--- src/rtl/scan_ctrl8.sv ---
// scan_ctrl8: time-multiplexed scan controller for an 8-digit common-select display.
// Drives the 3-to-8 decoder select, blanks between digits and double-buffers the
// display data so a host write only becomes visible at a frame boundary.
//
// state    | meaning
// ST_IDLE  | not scanning, all digits dark
// ST_BLANK | inter-digit gap, all digits dark, o_sel already on the next digit
// ST_SHOW  | digit o_sel lit with active-buffer nibble
module scan_ctrl8 #(
   parameter int DWELL = 1000,
   parameter int BLANK = 16
) (
   input  logic        i_clk,
   input  logic        i_rst,
   input  logic        i_en,
   input  logic [7:0]  i_digit_mask,
   input  logic        i_wr_vld,
   input  logic [31:0] i_wr_data,
   output logic        o_wr_rdy,
   output logic [2:0]  o_sel,
   output logic        o_blank,
   output logic [3:0]  o_digit,
   output logic        o_frame_done
);

   localparam int CNT_MAX = (DWELL > BLANK) ? DWELL : BLANK;
   localparam int CW      = (CNT_MAX < 1) ? 1 : $clog2(CNT_MAX + 1);

   // Load values are one less than the phase length: the phase ends on terminal count 0.
   localparam logic [CW-1:0] DWELL_LD = CW'(DWELL - 1);
   localparam logic [CW-1:0] BLANK_LD = CW'(BLANK - 1);
   localparam logic [CW-1:0] CNT_ONE  = CW'(1);

   typedef enum logic [1:0] {
      ST_IDLE  = 2'd0,
      ST_BLANK = 2'd1,
      ST_SHOW  = 2'd2
   } state_t;

   state_t         state_q, state_d;
   logic [2:0]     sel_q, sel_d;
   logic [CW-1:0]  cnt_q, cnt_d;
   logic           blank_q;
   logic           frame_done_q, frame_done_d;
   logic [31:0]    active_q, shadow_q;
   logic           pending_q;
   logic           xfer;
   logic [2:0]     low_idx;
   logic [2:0]     nxt_idx;
   logic           nxt_wrap;

   // Lowest enabled digit, and the next enabled digit above o_sel (wrapping to the lowest).
   always_comb begin
      low_idx  = 3'd0;
      nxt_idx  = 3'd0;
      nxt_wrap = 1'b1;
      for (int i = 7; i >= 0; i--) begin
         if (i_digit_mask[i]) begin
            low_idx = 3'(i);
         end
      end
      nxt_idx = low_idx;
      for (int i = 7; i >= 0; i--) begin
         if (i_digit_mask[i] && (3'(i) > sel_q)) begin
            nxt_idx  = 3'(i);
            nxt_wrap = 1'b0;
         end
      end
   end

   // Next-state, select and phase counter; frame end raises frame_done and the buffer swap.
   always_comb begin
      state_d      = state_q;
      sel_d        = sel_q;
      cnt_d        = cnt_q;
      frame_done_d = 1'b0;
      xfer         = 1'b0;
      case (state_q)
         ST_IDLE: begin
            if (i_en && (i_digit_mask != 8'd0)) begin
               sel_d = low_idx;
               if (BLANK == 0) begin
                  state_d = ST_SHOW;
                  cnt_d   = DWELL_LD;
               end else begin
                  state_d = ST_BLANK;
                  cnt_d   = BLANK_LD;
               end
            end
         end
         ST_BLANK: begin
            if (!i_en) begin
               state_d = ST_IDLE;
            end else if (cnt_q == '0) begin
               state_d = ST_SHOW;
               cnt_d   = DWELL_LD;
            end else begin
               cnt_d = cnt_q - CNT_ONE;
            end
         end
         ST_SHOW: begin
            if (!i_en) begin
               state_d = ST_IDLE;
            end else if (cnt_q == '0) begin
               if (i_digit_mask == 8'd0) begin
                  state_d = ST_IDLE;
               end else begin
                  sel_d        = nxt_idx;
                  frame_done_d = nxt_wrap;
                  xfer         = nxt_wrap & pending_q;
                  if (BLANK == 0) begin
                     state_d = ST_SHOW;
                     cnt_d   = DWELL_LD;
                  end else begin
                     state_d = ST_BLANK;
                     cnt_d   = BLANK_LD;
                  end
               end
            end else begin
               cnt_d = cnt_q - CNT_ONE;
            end
         end
         default: begin
            state_d = ST_IDLE;
         end
      endcase
   end

   // Scan state registers; blank is registered from the next state so it lines up with o_sel.
   always_ff @(posedge i_clk) begin
      if (i_rst) begin
         state_q      <= ST_IDLE;
         sel_q        <= 3'd0;
         cnt_q        <= '0;
         blank_q      <= 1'b1;
         frame_done_q <= 1'b0;
      end else begin
         state_q      <= state_d;
         sel_q        <= sel_d;
         cnt_q        <= cnt_d;
         blank_q      <= (state_d != ST_SHOW);
         frame_done_q <= frame_done_d;
      end
   end

   // Double buffer: host fills shadow while free; shadow moves to active only at frame end.
   always_ff @(posedge i_clk) begin
      if (i_rst) begin
         active_q  <= 32'd0;
         shadow_q  <= 32'd0;
         pending_q <= 1'b0;
      end else if (xfer) begin
         active_q  <= shadow_q;
         pending_q <= 1'b0;
      end else if (i_wr_vld && !pending_q) begin
         shadow_q  <= i_wr_data;
         pending_q <= 1'b1;
      end
   end

   assign o_wr_rdy     = ~pending_q;
   assign o_sel        = sel_q;
   assign o_blank      = blank_q;
   assign o_frame_done = frame_done_q;
   assign o_digit      = active_q[{sel_q, 2'b00} +: 4];

endmodule

--- config.mk ---
export PLATFORM = ihp-sg13g2
export DESIGN_NAME = scan_ctrl8
export DESIGN_NICKNAME = d
export VERILOG_FILES = /design/src/rtl/scan_ctrl8.sv
export SDC_FILE = /design/constraint.sdc
export NUM_CORES = 1
export LEC_CHECK = 0
export BUFFER_PORTS_ARGS = -buffer_cell sg13g2_buf_2
export CAP_MARGIN = 20
export CORE_MARGIN = 30
export CORE_UTILIZATION = 33
export DETAILED_ROUTE_END_ITERATION = 10
export SLEW_MARGIN = 0
export SYNTH_ARGS = -nofsm -noshare
export SYNTH_HDL_FRONTEND = slang
export SYNTH_SLANG_ARGS = --single-unit
--- constraint.sdc ---
create_clock -name i_clk -period 2.4 [get_ports i_clk]
set_input_delay 0.24 -clock i_clk [delete_from_list [all_inputs] [get_ports i_clk]]
set_output_delay 0.24 -clock i_clk [all_outputs]
set_load 0.02 [all_outputs]
* Word-level counts from Yosys, hierarchy flattened
Index checks and enable logic that the tools add are counted.
Cells by class: add/sub/neg operators 1, order comparisons 7, equality and inequality tests 9, shifts and indexed selects 1, multiplexer cells 45, bitwise logic cells 6, reduce and logical (&&, ||, !) cells 21
Operators by type and width (number):
- two-way mux 10 bit | 6
- two-way mux 3 bit | 19
- variable part select 32 x 6 -> 4 bit | 1
- one-hot mux 10 bit (3 select lines) | 1
- greater-than comparator 3 bit (first input constant) | 4
- two-way mux 1 bit | 12
- inequality test 2 bit (second input constant) | 6
- zero test 10 bit | 1
- two-way mux 2 bit | 5
- AND reduction 5 bit | 2
- subtractor 10 x 1 -> 10 bit (second input constant) | 1
- logical AND 1 bit | 9
- zero test 8 bit | 1
- nonzero test 8 bit | 1
- greater-than comparator 2 x 3 -> 1 bit (first input constant) | 2
- one-hot mux 2 bit (3 select lines) | 1
- one-hot mux 3 bit (2 select lines) | 1
- inverter 1 bit | 5
- OR reduction 5 bit | 1
- greater-than comparator 1 x 3 -> 1 bit (first input constant) | 1
- inequality test 3 bit (second input constant) | 1
- nonzero test 3 bit | 1
- equality test 2 x 1 -> 1 bit (second input constant) | 1
- equality test 2 bit (second input constant) | 1
- 6 further kinds | 6
Storage, ports and cells: register bits 82, bits of input ports 44, output and inout bits 10

* Logic depth before layout (Yosys ltp)
Gate-level depths: netlist of run 1.
word-level depth 19, depth in mapped cells 9, mapped depth without buffers 6

* Worst setup path after synthesis of run 1
Ideal clock, no wire load.
path kind reg-to-reg, start point reg cnt_q[0], end point reg active_q[15], library setup time 128 ps, data arrival time 1323 ps, setup slack 949 ps, cell stages (with the launch flop) 8, cells stage by stage dfrbpq_1 -> nor4_2 -> nand3_1 -> nand2b_2 -> nor4_2 -> buf_8 -> nand2_2 -> a21oi_2
Between the ends: longest elaborated chain between the ends 4
RTL lines:
- start: declaration | line 42 | logic [CW-1:0] cnt_q, cnt_d;
- start signal: assignment | line 140 | cnt_q <= cnt_d;
- zero test 10 bit | line 104 | end else if (cnt_q == '0) begin
- two-way mux 1 bit | line 104
- two-way mux 1 bit | line 102 | if (!i_en) begin
- two-way mux 1 bit | line 78 | case (state_q)
- end signal: assignment | line 153 | active_q <= shadow_q;
- end: declaration | line 45 | logic [31:0] active_q, shadow_q;
Every way passes these cells. A chain may end at the register's enable or synchronous reset.

* Worst setup path after layout of run 1
start point reg cnt_q[5], end point reg active_q[22]
The elaborated chain is that of the path after synthesis.

==> results of run 1 <==
-- layout make-up --
type / instances / area (sq um)
clock inverter: 14 / 76.2
tie: 82 / 595
inverter: 7 / 38.1
clock buffer: 17 / 749
sequential: 82 / 4020
timing repair buffer: 93 / 778
multi-input combinational: 342 / 3480
fill: 1436 / 13500
-- cell usage in the layout (no fill, tap or decap), drive strengths merged --
cell type / instances
or3: 1
nor3: 7
a22oi: 3
nor4: 7
a21o: 2
dfrbpq: 82
nand3b: 5
or2: 8
nand3: 8
tiehi: 82
xnor2: 2
and2: 3
o21ai: 16
nor2: 15
nor2b: 14
mux2: 5
nand4: 2
mux4: 8
a221oi: 2
a21oi: 77
inv: 21
and4: 1
xor2: 1
nand2b: 13
buf: 110
nand2: 141
or4: 1
-- sequential cells by signal, summed over array words and instances (netlist names) --
register and count:
state_q 2, o_blank 1, shadow_q 32, o_sel 3, active_q 32, pending_q 1, o_frame_done 1, cnt_q 10
-- cells by family (layout without fill, tap and decap cells) --
family	after synthesis	in the layout	share of synthesized area, %
flip-flops	82	82	51.2
XOR/XNOR	3	3	0.555
AO/OA/AOI/OAI	100	100	13.9
multiplexers	13	13	5.04
AND/OR/NAND/NOR	226	226	24.8
other	1	82	0.0925
buffers and inverters	40	131	4.44
-- worst max-delay path, stage by stage (launching register included) --
cell,delay [ns]
dfrbpq_1,0.20
nor4_1,0.27
nand3_1,0.25
nand2b_2,0.19
nor4_2,0.44
buf_2,0.28
nand2_2,0.09
a21oi_2,0.06
-- metal layers --
| layer | vias up | GRT usage, % | routed length, um |
|---|---|---|---|
| Metal5 | - | 0 | 0 |
| Metal3 | 61 | 7.66 | 7160 |
| Metal1 | 1883 | - | - |
| Metal2 | 1552 | 10.7 | 7630 |
| Metal4 | 0 | 0.0287 | 319 |
-- how the worst min path moves through the flow --
stage,endpoint,slack [ns]
CTS,cnt_q[9]$_SDFFE_PP0P_,0.08
floorplan,active_q[10]$_SDFFE_PP0P_,0.27
detailed placement,active_q[14]$_SDFFE_PP0P_,0.29
finish,cnt_q[9]$_SDFFE_PP0P_,0.09
global placement,active_q[14]$_SDFFE_PP0P_,0.28
global route,shadow_q[25]$_SDFFE_PP0P_,0.08
-- power by group --
group / total, mW / switching [mW] / internal (mW)
Clock: 1.47 / 0.452 / 1.01
Combinational: 0.222 / 0.125 / 0.0972
Sequential: 1.93 / 0.0248 / 1.90
Total: 3.62 / 0.602 / 3.01
-- metrics by stage --
stage / setup WS [ns] / area, sq um / util (%) / power [mW]
final: 0.495 / 9730 / 41.9 / 3.62
after global routing: 0.328 / 9730 / 41.9 / 3.73
after CTS: 0.471 / 9730 / 41.9 / 3.65
after detailed placement: 0.495 / 8910 / 38.3 / 2.17
after global placement: 0.547 / 8910 / 38.3 / 2.16
after floorplan: 0.949 / 8440 / - / 2.09
==> flow_metrics.tcl, run 1 <==
set metrics [dict create \
    cp-end-kind "register" \
    cp.required_ns 2.56 \
    drc 0 \
    power_density_nw_per_um2 372 \
    ir_drop_uv 6890 \
    max_cap_viol_count 0 \
    rows 40 \
    io_pins 54 \
    arrival_ns 2.07 \
    yosysTopAreaCell "dfrbpq_1" \
    dp_hpwl_mm 12.2 \
    port_buffers 53 \
    violations "max-fanout violations" \
    wirelength_mm 15.1 \
    fp.dieArea_sq_um 45900 \
    maxSlewHeadroom_pct 79.8 \
    yosysTopAreaCellShare_pct 51.2 \
    core_sq_um 23200 \
    syn-instance-count 465 \
    area_delta_synth_final_pct 24.0 \
    antenna-diode-count 0 \
    drv_fanout 1 \
    start_util_pct 33.8 \
    ctsHoldBuffers 0 \
    finalHoldViolations 0 \
    drive_above_1_share_pct 21.2 \
    htreeDepth 4 \
    r2r-start "cnt_q[5]$_SDFFE_PP0P_" \
    fin_crit_ns 1.90 \
    crit_path_start_kind "register" \
    ys_top_cells_by_area "dfrbpq_1 (51%), nand2_1 (10%), a21oi_1 (5.5%)" \
    endpoint "active_q[22]$_SDFFE_PP0P_" \
    cp_max_fo 8 \
    die_y_um 214 \
    antenna_found_initial 0 \
    fin_crit_sh_pct 79.4 \
    fin_skew_ns 0.00470 \
    critPathLaunch "cnt_q[5]$_SDFFE_PP0P_" \
    reg2reg_depth 7 \
    rsz0062_at_grt "false" \
    post_drt_wl_per_cell_um 23.7 \
    max_freq_mhz 525 \
    cts_tree "done" \
    slew_viol_final 0 \
    synthFlopType "dfrbpq_1" \
    synth_seq_area_share_pct 51.2 \
    hold_depth 2 \
    avgSynthCellArea_sq_um 16.9 \
    hp-class "in2reg" \
    tightest_slew_ns 0.507 \
    fin_nets 669 \
    run_status "finished, violations left" \
    nWellTaps 0 \
    post_cts_resized 0 \
    overflow 0 \
    fp.dieW_um 214 \
    cts_sinks 82 \
    grt_start_max_net_pins 17 \
    rr_endpoint "active_q[22]$_SDFFE_PP0P_" \
    setup_viol 0 \
    clock_path_buffers 2 \
    synth_common_cells "nand2_1 (112), dfrbpq_1 (82), a21oi_1 (48)" \
    track_usage_pct 4.52 \
    firstDrtPassIters 6 \
    ys_ff_latch 82 \
    yosysMostFrequentCell "nand2_1" \
    ys_types 33 \
    cts_made_buffers 17 \
    worstHoldStart "i_rst" \
    drt_iter0_drc 129 \
    clkTransAtPathRegs_ns 0.03 \
    timing_worst_setup_path_type "reg2reg" \
    cts_setup_buffers 0 \
    tns_ns 0 \
    p_leak_nw 888 \
    insertion_delay_ns 0.29 \
    timing.hold.ws_ns 0.0925 \
    place.gp.congestion 0.532 \
    final_antenna_net_count 0 \
    fin_cells 637 \
    yosysWarnings 1 \
    regToRegSetupSlack_ns 0.50 \
    cts-root-buf "buf_8" \
    via_per_inst 5.49 \
    grt_pass1_wl_mm 23.5 \
    grt_pass1_vias 3680 \
    dp_cells 606 \
    synth.cell_area_sq_um 7850 \
    vias 3496 \
]
Note: power is estimated with default switching activity, not from simulation.
==> run 2, diff against run 1 <==
==> constraint.sdc (replaced) <==
create_clock -name i_clk -period 1.68 [get_ports i_clk]
set_input_delay 0.168 -clock i_clk [delete_from_list [all_inputs] [get_ports i_clk]]
set_output_delay 0.168 -clock i_clk [all_outputs]
set_load 0.02 [all_outputs]
==> run 2 against run 1 <==
  * Register-to-register slack got worse by 0.38 ns
  * Cell area rose by 1.7%
  * The flow still finishes with violations (max-fanout violations)
  * Largest cell class unchanged
  * Total power is 43% higher
  * Non-clock buffer count grew 15
  * Die area unchanged
==> flow_metrics.tcl, run 2 (synthesized netlist as in run 1, its figures left out) <==
set metrics [dict create \
    antenna_found_initial 0 \
    crit_path_start_kind "register" \
    top_usage_layer "Metal2" \
    setup_viol 0 \
    cp.required_ns 1.51 \
    htreeDepth 4 \
    critical_path.max_stage_delay_ns 0.24 \
    maxSlewHeadroom_pct 88.4 \
    fp.dieArea_sq_um 45900 \
    use_metal3_pct 7.35 \
    grt_pass1_vias 3741 \
    tns_ns 0 \
    drive_above_1_share_pct 22.4 \
    wl_metal4_um 251 \
    grt_start_max_net_pins 17 \
    fin_skew_ns 0.00644 \
    timing_worst_setup_path_type "reg2out" \
    reg2reg_depth 8 \
    grt_pass1_wl_mm 23.7 \
    insertion_delay_ns 0.29 \
    crit_top_cell "buf_2" \
    via_per_inst 5.38 \
    core_sq_um 23200 \
    max_cap_viol_count 0 \
    place_ws_ns 0.0994 \
    final_antenna_net_count 0 \
    antenna-diode-count 0 \
    cts-root-buf "buf_8" \
    cp-end-kind "output pin" \
    run_status "finished, violations left" \
    wirelength_mm 15.0 \
    violations "max-fanout violations" \
    hold_depth 3 \
    io_pins 54 \
    final_cell_mix "nand2_1 (112), dfrbpq_1 (82), tiehi (82), buf_2 (65), a21oi_1 (48)" \
    rsz0062_at_grt "false" \
    clkTransAtPathRegs_ns 0.03 \
    slew_viol_final 0 \
    firstDrtPassIters 4 \
    final_common_cell "nand2_1" \
    rows 40 \
    slowest_stage "mux4_1" \
    cts_tree "done" \
    wl_metal2_mm 7.88 \
    area_delta_synth_final_pct 26.1 \
    crit_family "buffers and inverters" \
    nWellTaps 0 \
    hp-class "in2reg" \
    max_freq_mhz 629 \
    fin_crit_ns 1.59 \
    start_util_pct 33.8 \
    fp.dieW_um 214 \
    port_buffers 53 \
    overflow 0 \
    vias 3506 \
    drc 0 \
    dp_cells 616 \
    clock_path_buffers 2 \
    route.metal3.wl_mm 6.90 \
    use_metal2_pct 11.0 \
    dp_hpwl_mm 12.2 \
    fin_nets 684 \
    cts_sinks 82 \
    rr_endpoint "active_q[22]$_SDFFE_PP0P_" \
    finalHoldViolations 0 \
    cp_max_fo 6 \
    fin_crit_sh_pct 94.7 \
    ir_drop_uv 6020 \
    worstHoldStart "i_wr_data[17]" \
    power_density_nw_per_um2 523 \
    setup_ws_ns 0.0891 \
    cts_made_buffers 17 \
    track_usage_pct 4.50 \
    hold_end "shadow_q[17]$_SDFFE_PP0P_" \
    crit_chain "buf_1 > buf_2 > buf_2 > mux4_1 > mux2_1 > buf_2" \
    fin_cells 652 \
    r2r-start "cnt_q[1]$_SDFFE_PP0P_" \
    reg_top3 "active_q (32), shadow_q (32), cnt_q (10)" \
    p_leak_nw 885 \
    drv_fanout 1 \
    drt_iter0_drc 115 \
    die_y_um 214 \
    place.gp.congestion 0.519 \
    tightest_slew_ns 0.292 \
    metal4_usage_pct 0 \
    post_drt_wl_per_cell_um 23.1 \
    worst-path-buf-inv 4 \
    fillers 1416 \
    regToRegSetupSlack_ns 0.12 \
    arrival_ns 1.42 \
]
[run 2: worst max-delay path by stage]
stage,cells after the start,from,end
5_1_grt,6,o_sel[2]$_SDFFE_PP0P_,o_digit[0]
4_1_cts,6,o_sel[2]$_SDFFE_PP0P_,o_digit[0]
2_1_floorplan,7,cnt_q[0]$_SDFFE_PP0P_,active_q[15]$_SDFFE_PP0P_
3_5_place_dp,8,cnt_q[0]$_SDFFE_PP0P_,active_q[4]$_SDFFE_PP0P_
3_3_place_gp,8,cnt_q[0]$_SDFFE_PP0P_,active_q[4]$_SDFFE_PP0P_
6_report,6,o_sel[2]$_SDFFE_PP0P_,o_digit[0]
[run 2: area by class of cell]
| cell class | instances | area [sq um] | share of cell area, % |
|---|---|---|---|
| sequential | 82 | 4020 | 40.6 |
| multi-input combinational | 342 | 3490 | 35.2 |
| timing repair buffer | 108 | 934 | 9.44 |
| clock buffer | 17 | 749 | 7.57 |
| tie | 82 | 595 | 6.01 |
| clock inverter | 14 | 76.2 | 0.770 |
| inverter | 7 | 38.1 | 0.385 |
[run 2: per-stage QoR]
step           util (%)  power, mW  hold WS [ns]  instance area (sq um)
6_report           42.6       5.18        0.0444                   9900
5_1_grt            42.6       5.33        0.0182                   9900
4_1_cts            42.4       5.21        0.0105                   9850
3_5_place_dp       38.8       3.10         0.288                   9020
3_3_place_gp       38.8       3.09         0.286                   9020
2_1_floorplan         -       2.99         0.273                   8440
[run 2: metal layers]
layer   vias up  part of all wire, %
Metal5        -                    0
Metal4        0                  1.7
Metal3       52                   46
Metal2     1530                   52
Metal1     1924                    -
[run 2: power breakdown]
group	switching [mW]	total (mW)	internal, mW
sequential	0.0346	2.75	2.72
combinational	0.181	0.331	0.150
clock	0.647	2.10	1.45
[run 2: worst min-delay path: cells and delay by family]
family                 cells  cell delay [ns]
AND/OR/NAND/NOR            1             0.03
buffers and inverters      1             0.06
AO/OA/AOI/OAI              1             0.05
[run 2: timing repair]
action                                  4_1_cts  5_1_grt
setup buffers                                 0        5
endpoints found under the setup margin        2       20
pin swaps                                     0        3
gates resized for setup                       3        2
hold buffers                                  0        0
==> run 3, diff against run 2 <==
--- a/config.mk
+++ b/config.mk
@@ -10,6 +10,7 @@
 export CORE_MARGIN = 30
 export CORE_UTILIZATION = 33
 export DETAILED_ROUTE_END_ITERATION = 10
+export RECOVER_POWER = 25
 export SLEW_MARGIN = 0
 export SYNTH_ARGS = -nofsm -noshare
 export SYNTH_HDL_FRONTEND = slang
==> run 3 against run 2 <==
  * The flow still finishes with violations (max-fanout violations)
  * Core utilization is 0.062 points lower
  * Cell area shrank 0.15%
  * Clock-buffer cell count is the same
  * Via count decreased by 0.23%
  * Combinational power hardly changed
  * Clock skew barely moved
  * Clock power barely moved
  * Critical path depth is the same
  * Cell count stayed put
  * Maximum frequency increased by 0.15%
  * Die area stayed put
  * Largest cell class unchanged
  * Highest routed layer unchanged
==> flow_metrics.tcl, run 3 (synthesized netlist as in run 1, its figures left out) <==
set metrics [dict create \
    timing.hold.ws_ns 0.0444 \
    vias 3498 \
    fillers 1418 \
    nWellTaps 0 \
    overflow 0 \
    max_freq_mhz 630 \
    fin_nets 684 \
    core_sq_um 23200 \
    place_ws_ns 0.0994 \
    maxSlewHeadroom_pct 88.3 \
    power_density_nw_per_um2 524 \
    crit_chain "buf_1 > buf_2 > buf_2 > mux4_1 > mux2_1 > buf_2" \
    htreeDepth 4 \
    clock_path_buffers 2 \
    multi_input_area_sq_um 3490 \
    grt_start_max_net_pins 17 \
    port_buffers 53 \
    final_common_cell "nand2_1" \
    crit_path_start_kind "register" \
    cp-end-kind "output pin" \
    die_y_um 214 \
    hp-class "in2reg" \
    slew_viol_final 0 \
    clkTransAtPathRegs_ns 0.03 \
    finalHoldViolations 0 \
    p_leak_nw 885 \
    max_cap_viol_count 0 \
    drv_fanout 1 \
    place.gp.congestion 0.519 \
    crit_top_cell "buf_2" \
    rsz0062_at_grt "false" \
    arrival_ns 1.42 \
    cts_tree "done" \
    setup_ws_ns 0.0915 \
    stdcell_area_sq_um 9880 \
    final_cell_mix "nand2_1 (112), dfrbpq_1 (82), tiehi (82), buf_2 (57), buf_1 (49)" \
    cp.required_ns 1.51 \
    run_status "finished, violations left" \
    cts_made_buffers 17 \
    area_delta_synth_final_pct 25.9 \
    setup_viol 0 \
    power_mw 5.18 \
    tns_ns 0 \
    critical_path.max_stage_delay_ns 0.24 \
    grt_pass1_wl_mm 23.7 \
    fp.dieW_um 214 \
    fin_crit_ns 1.59 \
    antenna_found_initial 0 \
    crit_family "buffers and inverters" \
    track_usage_pct 4.50 \
    io_pins 54 \
    fp.dieArea_sq_um 45900 \
    final_antenna_net_count 0 \
    cp_max_fo 6 \
    fin_skew_ns 0.00644 \
    rows 40 \
    firstDrtPassIters 4 \
    insertion_delay_ns 0.29 \
    drc 0 \
    antenna-diode-count 0 \
    post_drt_wl_per_cell_um 23.0 \
    start_util_pct 33.8 \
    drive_above_1_share_pct 21.2 \
    dp_hpwl_mm 12.2 \
    slowest_stage "mux4_1" \
    grt_pass1_vias 3741 \
    cts_sinks 82 \
    reg_top3 "active_q (32), shadow_q (32), cnt_q (10)" \
    worst-path-buf-inv 4 \
    register_area_sq_um 4020 \
    cts-root-buf "buf_8" \
    via_per_inst 5.37 \
    fin_crit_sh_pct 94.6 \
    ir_drop_uv 6010 \
    timing_worst_setup_path_type "reg2out" \
    violations "max-fanout violations" \
    wirelength_mm 15.0 \
    tightest_slew_ns 0.292 \
    place_area_sq_um 9020 \
    drt_iter0_drc 108 \
]
run 3: where the power goes:
part | internal [mW] | switching, mW | total, mW
sequential | 2.72 | 0.0345 | 2.75
clock | 1.45 | 0.647 | 2.10
combinational | 0.148 | 0.181 | 0.329
total | 4.31 | 0.862 | 5.18
run 3: worst register-to-register path, stage by stage, from the launching register on:
cell	delay, ns
dfrbpq_1	0.22
nor4_2	0.20
nand3_1	0.18
nand2b_2	0.17
nor4_2	0.19
buf_2	0.16
buf_2	0.17
nand2_2	0.09
a21oi_2	0.06
run 3: repair_timing:
action | 4_1_cts | 5_1_grt
pin swaps | 0 | 3
setup buffers | 0 | 5
gates resized for setup | 3 | 2
endpoints found under the setup margin | 2 | 20
hold buffers | 0 | 0
run 3: per-stage QoR:
stage	instances	util (%)
after detailed placement	616	38.8
after CTS	647	42.4
after floorplan	546	-
after global routing	652	42.6
final	652	42.6
after global placement	616	38.8
run 3: routing by layer:
| layer | wire length [um] | GRT usage (%) | vias up |
|---|---|---|---|
| Metal4 | 236 | 0 | 0 |
| Metal1 | - | - | 1925 |
| Metal5 | 0 | 0 | - |
| Metal3 | 6900 | 7.35 | 50 |
| Metal2 | 7890 | 11.0 | 1523 |
run 3: worst paths after layout:
check                                start                   endpoint  slack (ns)  cells after the start
setup reg to reg     cnt_q[1]$_SDFFE_PP0P_  active_q[22]$_SDFFE_PP0P_        0.12                      8
hold / removal               i_wr_data[17]  shadow_q[17]$_SDFFE_PP0P_        0.04                      3
hold reg to reg   shadow_q[3]$_SDFFE_PP0P_   active_q[3]$_SDFFE_PP0P_        0.29                      2
setup / recovery     o_sel[2]$_SDFFE_PP0P_                 o_digit[0]        0.09                      6
run 3: cell type report:
cell class                      count  area share [%]
Sequential cell                    82            40.6
Inverter                            7           0.386
Tie cell                           82            6.02
Multi-Input combinational cell    342            35.3
Clock inverter                     14           0.771
Clock buffer                       17            7.58
Timing Repair Buffer              108            9.31
